--- src/rtl/sz_pkg.sv ---
// Shared types and widths for the SZ inner decoder: predictor codes, stream widths
// and the reserved-quant-code test used by the optional decode checker.
package sz_pkg;

  localparam int DATA_W     = 32;
  localparam int QUANT_W    = 16;
  localparam int QUANT_BITS = 14;

  typedef enum logic [1:0] {
    SZ_CODE_UNPRED = 2'd0,
    SZ_CODE_ORDER0 = 2'd1,
    SZ_CODE_LINEAR = 2'd2,
    SZ_CODE_QUAD   = 2'd3
  } sz_code_e;

  // A quant word is malformed when its spare top bits are set or it carries the reserved code 0.
  function automatic logic quant_reserved(input logic [QUANT_W-1:0] q);
    return (q[QUANT_W-1:QUANT_BITS] != '0) || (q[QUANT_BITS-1:0] == '0);
  endfunction

endpackage

--- src/rtl/sz_dec_predictor.sv ---
// Combinational predict + reconstruct: picks the predictor from the code, then adds the
// dequantised correction (q - RADIUS) * 2*EB with int32 wrap-around.
module sz_dec_predictor
  import sz_pkg::*;
#(
  parameter int EB     = 4,
  parameter int RADIUS = 8192
) (
  input  sz_code_e                code_i,
  input  logic [QUANT_BITS-1:0]   q_i,
  input  logic [DATA_W-1:0]       unpred_i,
  input  logic [DATA_W-1:0]       x1_i,
  input  logic [DATA_W-1:0]       x2_i,
  input  logic [DATA_W-1:0]       x3_i,
  output logic [DATA_W-1:0]       x_o
);

  localparam int WIDE = DATA_W + 2;
  localparam logic signed [WIDE-1:0] RADIUS_W = WIDE'(RADIUS);
  localparam logic signed [WIDE-1:0] STEP_W   = WIDE'(2 * EB);

  logic [DATA_W-1:0]      pred;
  logic signed [WIDE-1:0] q_off;
  logic signed [WIDE-1:0] corr;
  logic signed [WIDE-1:0] sum;

  always_comb begin
    // NOTE: every signal written here gets a default first, so no path can infer a latch.
    pred = '0;
    unique case (code_i)
      SZ_CODE_UNPRED: pred = '0;
      SZ_CODE_ORDER0: pred = x1_i;
      SZ_CODE_LINEAR: pred = (x1_i << 1) - x2_i;
      SZ_CODE_QUAD:   pred = x1_i + (x1_i << 1) - x2_i - (x2_i << 1) + x3_i;
    endcase
  end

  assign q_off = $signed({{(WIDE - QUANT_BITS){1'b0}}, q_i}) - RADIUS_W;
  assign corr  = q_off * STEP_W;
  assign sum   = $signed({{2{pred[DATA_W-1]}}, pred}) + corr;

  assign x_o = (code_i == SZ_CODE_UNPRED) ? unpred_i : sum[DATA_W-1:0];

endmodule

--- src/rtl/sz_inner_dec.sv ---
// SZ inner decoder top: three-stream handshake, 3-deep predictor history with per-block clear,
// one-entry output register. Optional sticky decode-error checker under SZ_INNER_DEC_CHECK_EN.
module sz_inner_dec
  import sz_pkg::*;
#(
  parameter int EB        = 4,
  parameter int RADIUS    = 8192,
  parameter int BLOCK_LEN = 1024
) (
  input  logic               clk,
  input  logic               rst,
  input  logic [1:0]         code_in,
  input  logic               code_valid,
  output logic               code_ready,
  input  logic [QUANT_W-1:0] quant_in,
  input  logic               quant_valid,
  output logic               quant_ready,
  input  logic [DATA_W-1:0]  unpred_in,
  input  logic               unpred_valid,
  output logic               unpred_ready,
  output logic [DATA_W-1:0]  data_out,
  output logic               data_out_valid,
  input  logic               data_out_ready,
  output logic               err
);

  localparam int CNT_W = (BLOCK_LEN > 1) ? $clog2(BLOCK_LEN) : 1;
  localparam logic [CNT_W-1:0] BLK_LAST = CNT_W'(BLOCK_LEN - 1);

  sz_code_e          code;
  logic              is_unpred;
  logic              sel_valid;
  logic              fire;
  logic              blk_end;
  logic [DATA_W-1:0] x;

  logic [DATA_W-1:0] x1_q, x1_d;
  logic [DATA_W-1:0] x2_q, x2_d;
  logic [DATA_W-1:0] x3_q, x3_d;
  logic [DATA_W-1:0] data_q, data_d;
  logic              valid_q, valid_d;
  logic [CNT_W-1:0]  blk_cnt_q, blk_cnt_d;

  assign code      = sz_code_e'(code_in);
  assign is_unpred = (code == SZ_CODE_UNPRED);
  assign sel_valid = is_unpred ? unpred_valid : quant_valid;
  assign fire      = !rst && code_valid && sel_valid && (!valid_q || data_out_ready);
  assign blk_end   = (blk_cnt_q == BLK_LAST);

  // Only the stream the code selects is consumed; the other keeps its word for a later code.
  assign code_ready   = fire;
  assign quant_ready  = fire && !is_unpred;
  assign unpred_ready = fire && is_unpred;

  sz_dec_predictor #(
    .EB     (EB),
    .RADIUS (RADIUS)
  ) u_predictor (
    .code_i   (code),
    .q_i      (quant_in[QUANT_BITS-1:0]),
    .unpred_i (unpred_in),
    .x1_i     (x1_q),
    .x2_i     (x2_q),
    .x3_i     (x3_q),
    .x_o      (x)
  );

  always_comb begin
    x1_d      = x1_q;
    x2_d      = x2_q;
    x3_d      = x3_q;
    data_d    = data_q;
    valid_d   = valid_q;
    blk_cnt_d = blk_cnt_q;

    if (data_out_ready) valid_d = 1'b0;

    if (fire) begin
      data_d  = x;
      valid_d = 1'b1;
      // The last sample of a block empties the history so the next block predicts from zero.
      if (blk_end) begin
        x1_d      = '0;
        x2_d      = '0;
        x3_d      = '0;
        blk_cnt_d = '0;
      end else begin
        x3_d      = x2_q;
        x2_d      = x1_q;
        x1_d      = x;
        blk_cnt_d = blk_cnt_q + CNT_W'(1);
      end
    end
  end

  always_ff @(posedge clk) begin
    // NOTE: history and data_out have architecturally visible reset values, so the datapath
    // registers are reset along with the control bits rather than left uninitialised.
    if (rst) begin
      x1_q      <= '0;
      x2_q      <= '0;
      x3_q      <= '0;
      data_q    <= '0;
      valid_q   <= 1'b0;
      blk_cnt_q <= '0;
    end else begin
      // NOTE: non-blocking assignments so every register samples the pre-edge values.
      x1_q      <= x1_d;
      x2_q      <= x2_d;
      x3_q      <= x3_d;
      data_q    <= data_d;
      valid_q   <= valid_d;
      blk_cnt_q <= blk_cnt_d;
    end
  end

  assign data_out       = data_q;
  assign data_out_valid = valid_q;

`ifdef SZ_INNER_DEC_CHECK_EN
  logic err_q, err_d;

  assign err_d = err_q || (fire && !is_unpred && quant_reserved(quant_in));

  always_ff @(posedge clk) begin
    if (rst) err_q <= 1'b0;
    else     err_q <= err_d;
  end

  assign err = err_q;
`else
  logic unused_quant_hi;
  assign unused_quant_hi = ^quant_in[QUANT_W-1:QUANT_BITS];
  assign err = 1'b0;
`endif

endmodule

--- config.mk ---
export PLATFORM = asap7
export DESIGN_NAME = sz_inner_dec
export DESIGN_NICKNAME = d
export VERILOG_FILES = /design/src/rtl/sz_pkg.sv /design/src/rtl/sz_dec_predictor.sv /design/src/rtl/sz_inner_dec.sv
export SDC_FILE = /design/constraint.sdc
export NUM_CORES = 1
export LEC_CHECK = 0
export ABC_AREA = 1
export BUFFER_PORTS_ARGS = -buffer_cell BUFx4_ASAP7_75t_R
export CAP_MARGIN = 15
export CORE_MARGIN = 1.2
export CORE_UTILIZATION = 30
export CORNER = WC
export CTS_CLUSTER_SIZE = 14
export DETAILED_ROUTE_END_ITERATION = 12
export PLACE_DENSITY = 0.44
export SYNTH_ARGS = -nofsm -noshare
export SYNTH_HDL_FRONTEND = slang
export SYNTH_SLANG_ARGS = --single-unit
--- constraint.sdc ---
# times in ps, capacitances in fF
create_clock -name clk -period 3600 [get_ports clk]
set_clock_uncertainty 20 [all_clocks]
set_input_delay 720 -clock clk [delete_from_list [all_inputs] [get_ports clk]]
set_output_delay 720 -clock clk [all_outputs]
set_load 10 [all_outputs]
### Yosys cells after proc, flatten, opt, wreduce, memory -nomap -nowiden

Cells that the tools add are included.
Widths: inputs -> output; s select.

| storage, ports and cells | value |
|---|---|
| flip-flop bits (word level) | 139 |
| bits of input ports | 56 |
| word-level logic and storage cells | 38 |

| operators by class | value |
|---|---|
| add/subtract/negate cells | 8 |
| equality and inequality tests | 4 |
| multiplexer cells | 9 |
| reductions and logical operators | 11 |

Operators with widths:

| kind | number |
|---|---|
| $mux 32 | 4 |
| $pmux 32 s4 | 1 |
| $sub 32x32->32 | 3 |
| $add 32x32->32 | 2 |
| $add 32x18->32 | 1 |
| $sub 14x14->15 const B | 1 |
| $add 10x1->10 const B | 1 |
| $eq 10x10->1 const B | 1 |
| $mux 10 | 1 |
| $logic_and 1x1->1 | 5 |
| $eq 2x2->1 const B | 2 |
| $logic_not 1->1 | 3 |
| $mux 1 | 3 |
| $eq 2x1->1 const B | 1 |
| $logic_not 2->1 | 1 |
| $reduce_bool 2->1 | 1 |
| $logic_or 1x1->1 | 1 |

### Longest topological paths before layout

Gate-level depths: netlist of run 1.

| logic depth | value |
|---|---|
| depth after elaboration | 8 |
| mapped depth | 32 |
| depth with buffers taken out | 32 |

### By module

Synthesis of run 1 repeated with hierarchy kept, for this count alone.

| second synthesis, totals | value |
|---|---|
| cell total of the unflattened synthesis | 2311 |
| area, all modules | 246.664 sq um |

By module, submodules not included:

| module | times used | cells each | area each (sq um) | seq. area each (sq um) |
|---|---|---|---|---|
| sz_dec_predictor | 1 | 1458 | 143.248 | 0.000 |
| sz_inner_dec | 1 | 853 | 103.416 | 40.532 |

### Worst setup path after synthesis of run 1

No wires, ideal clock.

| path | value |
|---|---|
| path type | in2out |
| start | input code_in[0] |
| end | output code_ready |
| arrival time | 1108.6 ps |
| path slack | 1751.4 ps |
| stages | 9 |
| path buffers | 4 |
| cells stage by stage | BUFx2 NOR2x1 INVx1 NAND2x1 AO21x1 BUFx2 INVx1 BUFx2 BUFx2 |

| between the ends | value |
|---|---|
| longest elaborated chain between the ends | 4 |

Ends and longest elaborated chain:

| what | RTL line | RTL |
|---|---|---|
| start, declared | sz_inner_dec.sv:12 | `input logic [1:0] code_in,` |
| $logic_not 2->1 | sz_inner_dec.sv:45 | `assign is_unpred = (code == SZ_CODE_UNPRED);` |
| $mux 1 | sz_inner_dec.sv:46 | `assign sel_valid = is_unpred ? unpred_valid : quant_valid;` |
| $logic_and 1x1->1 (2 in a row) | sz_inner_dec.sv:47 | `assign fire = !rst && code_valid && sel_valid && (!valid_q \|\| data_out_ready);` |
| end, declared | sz_inner_dec.sv:14 | `output logic code_ready,` |

Every way passes these cells.

### Worst setup path after layout of run 1

Same ends and word-level chain as after synthesis.

==> results.py, run 1 <==
metrics = {
    "floorplan": {
        "rows": 101,
        "boundaryPins": 93,
        "core_um2": 747,
        "die_area_um2": 891,
        "fp.dieW_um": 29.9,
        "die_h_um": 29.9,
        "start_util": 0.303,
    },
    "synth": {
        "syn_area_per_cell_um2": 0.109,
        "synthTopCellsByCount": "INVx1, AND2x2, AOI21x1, NAND2x1, DFFHQNx1",
        "synth_top_cell_area_share": 0.179,
        "yosys-top-cells-area": "DFFHQNx1, AND2x2, INVx1",
        "async_flop_share": 0,
        "yosysWarnings": 1,
        "synthMostInstantiatedCell": "INVx1",
        "ys_types": 47,
        "synth_seq_cells": 139,
        "ys_seq_area_frac": 0.179,
        "synthFlopType": "DFFHQNx1",
        "yosys.area.top_type": "DFFHQNx1",
        "syn_inst": 2071,
        "syn_area_um2": 226,
        "synth_nets": 2219,
    },
    "clocking": {
        "cts_made_buffers": 17,
        "cts.sinks": 139,
        "cts_tree": "done",
        "postCtsHoldBufs": 0,
        "cts_resized": 0,
        "post_cts.repair.setup_buffers": 0,
        "path_clk_slew_ps": 19,
        "cts_root_buf": "BUFx8",
        "clock_latency_ps": 124,
        "cts_buffer_depth": 2,
        "htree_levels": 4,
    },
    "sta": {
        "relSlewSlack": 0.167,
        "slew_violations": 0,
        "max_slew.worst_pin.slew_ps": 266,
        "setup_ws_ps": 1685,
        "period_needed_ps": 1915,
        "max_freq_ghz": 0.522,
        "setup_viol": 0,
        "hold_viol": 0,
        "holdWs_ps": 74.9,
        "final.setup.tns_ps": 0,
        "fin_crit_sh": 0.532,
        "grt_setup_unrepaired": "no",
    },
    "route": {
        "routed_via_density": 6.71,
        "finalWirelength_um": 5680,
        "drtPass1Iterations": 4,
        "wl_m4_um": 273,
        "drtIter0Drc": 247,
        "m2_length_um": 2320,
        "post_drt_wl_per_cell_um": 2.38,
        "m3_length_um": 2980,
        "vias": 16000,
        "ant_nets": 0,
        "drcViolationCount": 0,
        "dr.max_layer_used": "M5",
    },
    "finish": {
        "nNetsFinal": 2273,
        "area_delta_synth_final_pct": 9.07,
        "drive_gt1_frac": 0.287,
        "fin_area_um2": 247,
        "fill_cells": 3789,
        "seq_area_um2": 40.5,
        "multi_input_area_um2": 159,
        "diodes": 0,
    },
    "worst_setup_path": {
        "end_kind": "output port",
        "critPathLaunchType": "input pin",
        "crit_fanout": 21,
        "crit_type": "in -> out",
        "cp.required_ps": 2860,
        "arrival_ps": 1175,
        "rrSetupSlack_ps": 2182,
    },
    "run_status": {
        "status": "completed",
    },
    "grt": {
        "grt_usage": 0.0789,
        "grt_pass1_wl_um": 8730,
        "grt_pass1_vias": 15400,
        "grt.overflow.total": 0,
        "grt_start_max_net_pins": 86,
    },
    "power": {
        "p_leak_nw": 3240,
        "power_mw": 0.279,
        "powerDensity_nw_per_um2": 1130,
        "ir_worst_vdd_v": 0.000540,
    },
    "placement": {
        "dp.final_hpwl_um": 4580,
        "numPortBuffers": 89,
        "place_ws_ps": 1682,
        "place_area_um2": 238,
        "gp_congestion": 0.589,
    },
    "worst_hold_path": {
        "min_path_type": "reg -> reg",
    },
    "job": {
        "maxCapViolCount": 0,
    },
}
## cell type report
type                            count  share of cell area
Clock inverter                      7             0.00284
Tie cell                            1            0.000177
Multi-Input combinational cell   1394               0.646
Sequential cell                   139               0.164
Clock buffer                       25              0.0309
Inverter                          471              0.0857
Timing Repair Buffer              101              0.0406
Tap cell                          253              0.0299
## sequential cells by signal, summed over array words and instances, names as in the netlist
signal          flops
data_out_valid      1
data_out           32
blk_cnt_q          10
x2_q               32
x1_q               32
x3_q               32
## layout by cell type, fill, tap and decap left out, drive strengths merged
cell type / count
AND2: 238
AND3: 45
AND5: 1
AO21: 120
AO22: 67
AO221: 8
AO32: 1
AOI21: 150
AOI211: 3
AOI22: 5
AOI221: 1
BUF: 126
DFFHQN: 139
FA: 92
INV: 478
MAJ: 14
NAND2: 153
NAND3: 27
NOR2: 138
NOR3: 13
OA21: 48
OA211: 2
OAI21: 131
OAI22: 3
OR2: 14
OR3: 5
OR4: 1
OR5: 1
TIELO: 1
XNOR2: 39
XOR2: 74
## final timing paths
kind | cells after the start | startpoint | end
worst max-delay path | 7 | code_in[0] | code_ready
worst min-delay path | 1 | blk_cnt_q[8] | blk_cnt_q[8]
worst max register to register | 28 | x2_q[0] | x1_q[30]
worst min register to register | 1 | blk_cnt_q[8] | blk_cnt_q[8]
## per-stage QoR
stage          utilization  cells
3_3_place_gp         0.319   2359
6_report             0.330   2391
5_1_grt              0.330   2391
3_5_place_dp         0.319   2359
4_1_cts              0.330   2391
2_1_floorplan            -   2071
## critical path, cell delays in order
cell and delay (ps):
BUFx4 59, NOR2x1 53, INVx2 73, NAND2x1 36, AO21x2 81, INVx3 64
BUFx4 77
## layer usage
metal  up-vias  GRT usage
M1        6356          -
M2        9094      0.176
M3         496      0.172
M4         103     0.0180
M5           0     0.0147
M6           0          0
M7           -          0
## cells by family after synthesis
group                      Yosys count  synth area share
and+or+nand+nor                    636             0.265
DFF                                139             0.179
xor gates and xnor gates           113            0.0805
other                                1          0.000193
adders and majority gates          106            0.0912
buffers and inverters              537             0.117
AOI/OAI and AO/OA                  539             0.267
## power by group
group | internal, mW | leakage, nW | switching (mW) | total (mW)
clock | 0.0368 | 178 | 0.0190 | 0.0560
sequential | 0.0388 | 353 | 0.00112 | 0.0402
combinational | 0.0761 | 2710 | 0.104 | 0.182
total | 0.152 | 3240 | 0.124 | 0.279
No activity file was read; power rests on OpenSTA's default activity.
==> inputs of run 2 (changes only) <==
==> constraint.sdc (replaced) <==
# times in ps, capacitances in fF
create_clock -name clk -period 1926 [get_ports clk]
set_clock_uncertainty 20 [all_clocks]
set_input_delay 385.2 -clock clk [delete_from_list [all_inputs] [get_ports clk]]
set_output_delay 385.2 -clock clk [all_outputs]
set_load 10 [all_outputs]
==> results.py, run 2 (synthesis results as in run 1) <==
metrics = {
    "grt": {
        "grt_start_max_net_pins": 93,
        "grt.overflow.total": 0,
        "grt_usage": 0.0784,
        "grt_pass1_wl_um": 8690,
        "grt_pass1_vias": 15300,
    },
    "sta": {
        "max_slew.worst_pin.slew_ps": 280,
        "holdWs_ps": 73.8,
        "period_needed_ps": 1398,
        "relSlewSlack": 0.126,
        "fin_crit_sh": 0.726,
        "grt_setup_unrepaired": "no",
        "max_freq_ghz": 0.716,
        "hold_viol": 0,
        "final.setup.tns_ps": 0,
        "setup_ws_ps": 528,
        "setup_viol": 0,
        "slew_violations": 0,
    },
    "route": {
        "drcViolationCount": 0,
        "vias": 16100,
        "routed_via_density": 6.74,
        "drtPass1Iterations": 4,
        "ant_nets": 0,
        "post_drt_wl_per_cell_um": 2.37,
        "finalWirelength_um": 5680,
        "drtIter0Drc": 218,
    },
    "worst_setup_path": {
        "critPathLaunchType": "flip-flop",
        "r2r-start": "x2_q[0]",
        "end_kind": "flip-flop",
        "arrival_ps": 1480,
        "crit_fanout": 7,
        "cp.buffers_inverters": 4,
        "r2r_cells": 28,
        "r2r-end": "x1_q[30]",
        "critPathMaxStageDelay_ps": 162,
        "crit_top_cell": "AOI21x1",
        "cp.required_ps": 2009,
        "crit_family": "simple AND/OR/NAND/NOR gates",
        "rrSetupSlack_ps": 528,
        "crit_type": "reg -> reg",
        "crit_slowest_cell": "FAx1",
    },
    "clocking": {
        "cts_buffer_depth": 2,
        "postCtsHoldBufs": 0,
        "cts_made_buffers": 17,
        "cts_tree": "done",
        "clock_latency_ps": 120,
        "cts.sinks": 139,
        "cts_resized": 0,
        "post_cts.repair.setup_buffers": 0,
        "cts_root_buf": "BUFx8",
        "htree_levels": 4,
        "path_clk_slew_ps": 21,
    },
    "floorplan": {
        "fp.dieW_um": 29.9,
        "core_um2": 747,
        "die_h_um": 29.9,
        "rows": 101,
        "die_area_um2": 891,
        "start_util": 0.303,
        "boundaryPins": 93,
    },
    "finish": {
        "diodes": 0,
        "instances_no_fill": 2392,
        "final_common_cell": "INVx1",
        "drive_gt1_frac": 0.287,
        "layout_common_cells": "INVx1, AND2x2, AOI21x1, NAND2x1, DFFHQNx1",
        "area_delta_synth_final_pct": 9.17,
        "fin_util": 0.331,
        "fin_area_um2": 247,
        "nNetsFinal": 2274,
    },
    "worst_hold_path": {
        "min_path_cells": 1,
        "holdPathEnd": "blk_cnt_q[8]",
        "min_path_type": "reg -> reg",
        "hp-start": "blk_cnt_q[8]",
    },
    "power": {
        "switching_share": 0.448,
        "power_mw": 0.514,
        "seq_power_share": 0.146,
        "powerDensity_nw_per_um2": 2080,
        "power.switching_mw": 0.230,
        "ir_worst_vdd_v": 0.00104,
        "combPwrFrac": 0.658,
        "p_leak_nw": 3230,
        "p_int_mw": 0.280,
        "clockPowerShare": 0.196,
    },
    "job": {
        "maxCapViolCount": 0,
    },
    "placement": {
        "place_ws_ps": 524,
        "dp.final_hpwl_um": 4590,
        "numPortBuffers": 89,
        "place_area_um2": 238,
        "placedCellCount": 2360,
        "gp_congestion": 0.566,
    },
    "run_status": {
        "status": "completed",
    },
}
-- run 2: worst max-delay path by stage --
stage | start | endpoint | slack, ps | depth (start not counted)
after floorplan | x2_q[0] | x1_q[26] | 704 | 29
after global placement | x2_q[0] | x1_q[30] | 529 | 28
after detailed placement | x2_q[0] | data_out[30] | 524 | 27
after CTS | x2_q[0] | x1_q[30] | 513 | 28
after global routing | x2_q[0] | x1_q[30] | 438 | 29
final | x2_q[0] | x1_q[30] | 528 | 28
-- run 2: layout make-up --
type                       instances  area, um^2
tap                              253        7.38
tie                                1      0.0437
inverter                         471        21.1
fill                            3773         500
sequential                       139        40.5
clock buffer                      25        7.33
timing repair buffer             102        10.1
clock inverter                     7        1.11
multi-input combinational       1394         159
-- run 2: routing by layer --
layer,up-vias,routed length (um),track usage,part of all wire
M1,6363,-,-,-
M2,9183,2290,0.172,0.40
M5,0,102,0.0135,0.018
M7,-,0,0,0
M6,0,0,0,0
M3,481,2990,0.172,0.53
M4,99,299,0.0203,0.053
-- run 2: worst register-to-register path, delay by kind of cell, from the launching register on --
| family | cells | stage delay, ps |
|---|---|---|
| simple gates | 10 | 363 |
| fa+ha+maj | 3 | 327 |
| compound gates | 9 | 282 |
| buf+inv | 4 | 161 |
| xor+xnor | 2 | 119 |
| flops | 1 | 107 |
-- run 2: power by group through the flow --
stage               Clock (mW)  Sequential (mW)  Combinational, mW
floorplan                    0           0.0768              0.298
global placement             0           0.0771              0.339
detailed placement           0           0.0771              0.339
CTS                      0.103           0.0750              0.340
global route             0.105           0.0751              0.357
finish                   0.101           0.0750              0.338
==> inputs of run 3 (changes only) <==
--- a/config.mk
+++ b/config.mk
@@ -13,7 +13,7 @@
 export CORNER = WC
 export CTS_CLUSTER_SIZE = 14
 export DETAILED_ROUTE_END_ITERATION = 12
-export PLACE_DENSITY = 0.44
+export PLACE_DENSITY = 0.46
 export SYNTH_ARGS = -nofsm -noshare
 export SYNTH_HDL_FRONTEND = slang
 export SYNTH_SLANG_ARGS = --single-unit
==> constraint.sdc (replaced) <==
# times in ps, capacitances in fF
create_clock -name clk -period 1280 [get_ports clk]
set_clock_uncertainty 20 [all_clocks]
set_input_delay 256 -clock clk [delete_from_list [all_inputs] [get_ports clk]]
set_output_delay 256 -clock clk [all_outputs]
set_load 10 [all_outputs]
==> results.py, run 3 (synthesis results as in run 1) <==
metrics = {
    "floorplan": {
        "fp.dieW_um": 29.9,
        "rows": 101,
        "die_h_um": 29.9,
        "die_area_um2": 891,
        "start_util": 0.303,
        "boundaryPins": 93,
        "core_um2": 747,
    },
    "route": {
        "post_drt_wl_per_cell_um": 2.32,
        "drtIter0Drc": 177,
        "routed_via_density": 6.75,
        "ant_nets": 0,
        "wl_m4_um": 284,
        "drcViolationCount": 0,
        "vias": 16600,
        "m2_length_um": 2310,
        "m3_length_um": 3020,
        "drtPass1Iterations": 5,
        "finalWirelength_um": 5720,
    },
    "sta": {
        "holdWs_ps": 75.7,
        "fin_crit_sh": 0.952,
        "hold_viol": 0,
        "relSlewSlack": 0.187,
        "setup_viol": 0,
        "max_slew.worst_pin.slew_ps": 260,
        "setup_ws_ps": 61.1,
        "max_freq_ghz": 0.820,
        "slew_violations": 0,
        "period_needed_ps": 1219,
        "grt_setup_unrepaired": "yes",
    },
    "placement": {
        "numPortBuffers": 89,
        "gp_congestion": 0.584,
        "place_area_um2": 242,
        "dp.final_hpwl_um": 4610,
        "place_ws_ps": 3.17,
    },
    "clocking": {
        "clock_latency_ps": 122,
        "cts_buffer_depth": 2,
        "path_clk_slew_ps": 20,
        "cts_made_buffers": 17,
        "cts.sinks": 139,
        "cts_tree": "done",
        "cts_root_buf": "BUFx8",
        "htree_levels": 4,
        "postCtsHoldBufs": 0,
    },
    "finish": {
        "fin_util": 0.338,
        "nNetsFinal": 2341,
        "area_delta_synth_final_pct": 11.7,
        "fin_area_um2": 253,
        "final_common_cell": "INVx1",
        "layout_common_cells": "INVx1, AND2x2, AOI21x1, NAND2x1, DFFHQNx1",
        "drive_gt1_frac": 0.311,
        "diodes": 0,
        "fill_cells": 3862,
    },
    "worst_setup_path": {
        "crit_type": "reg -> reg",
        "end_kind": "flip-flop",
        "crit_fanout": 5,
        "r2r_cells": 28,
        "cp.buffers_inverters": 8,
        "critPathMaxStageDelay_ps": 85,
        "cp.required_ps": 1355,
        "rrSetupSlack_ps": 61,
        "crit_family": "compound AO/OA/AOI/OAI gates",
        "crit_slowest_cell": "FAx1",
        "r2r-end": "x1_q[22]",
        "arrival_ps": 1293,
        "r2r-start": "x2_q[1]",
        "critPathLaunchType": "flip-flop",
    },
    "power": {
        "ir_worst_vdd_v": 0.00166,
        "powerDensity_nw_per_um2": 3080,
        "p_leak_nw": 3360,
    },
    "grt": {
        "grt_usage": 0.0785,
        "grt_pass1_wl_um": 8720,
        "grt_pass1_vias": 15600,
        "grt.overflow.total": 0,
        "grt_start_max_net_pins": 95,
    },
    "worst_hold_path": {
        "holdPathEnd": "blk_cnt_q[8]",
        "hp-start": "blk_cnt_q[8]",
        "min_path_type": "reg -> reg",
        "min_path_cells": 1,
    },
    "run_status": {
        "status": "completed",
    },
    "job": {
        "maxCapViolCount": 0,
    },
}
run 3: final cells by class:
class,count,area [um^2],area share
multi-input cells,1394,159,0.631
flip-flops and latches,139,40.5,0.161
inverters,471,21.2,0.0838
repair buffers,169,15.2,0.0600
well taps,253,7.38,0.0292
clock buffers,23,6.97,0.0276
clock inverters,9,2.04,0.00808
tie cells,1,0.0437,0.000173
run 3: report_power, final:
| part | leakage [nW] | internal, mW | switching (mW) | total [mW] |
|---|---|---|---|---|
| registers | 353 | 0.109 | 0.00321 | 0.113 |
| clock network | 169 | 0.0958 | 0.0549 | 0.151 |
| logic | 2830 | 0.220 | 0.292 | 0.516 |
run 3: worst max-delay path by stage:
| stage | to | from | depth (start not counted) |
|---|---|---|---|
| after detailed placement | x1_q[26] | x2_q[0] | 28 |
| after global placement | x1_q[26] | x2_q[0] | 27 |
| after global routing | x1_q[22] | x2_q[1] | 29 |
| after floorplan | x1_q[26] | x2_q[0] | 29 |
| after CTS | x1_q[26] | x2_q[3] | 31 |
| final | x1_q[22] | x2_q[1] | 28 |
run 3: through the flow:
stage	cells	TNS [ps]	power [mW]
final	2459	0	0.779
after detailed placement	2405	0	0.627
after floorplan	2071	0	0.563
after global routing	2459	-6.37	0.813
after CTS	2438	0	0.778
after global placement	2405	0	0.625
run 3: per-layer routing:
metal,global-route usage,part of all wire
M2,0.173,0.40
M3,0.174,0.53
M4,0.0167,0.050
M5,0.0137,0.018
M6,0,0
M7,0,0
run 3: timing repair:
item                                    in CTS  in global routing
pin swaps                                    2                 22
setup buffers                                1                 21
endpoints found under the setup margin       4                 25
resized for setup                            0                  6
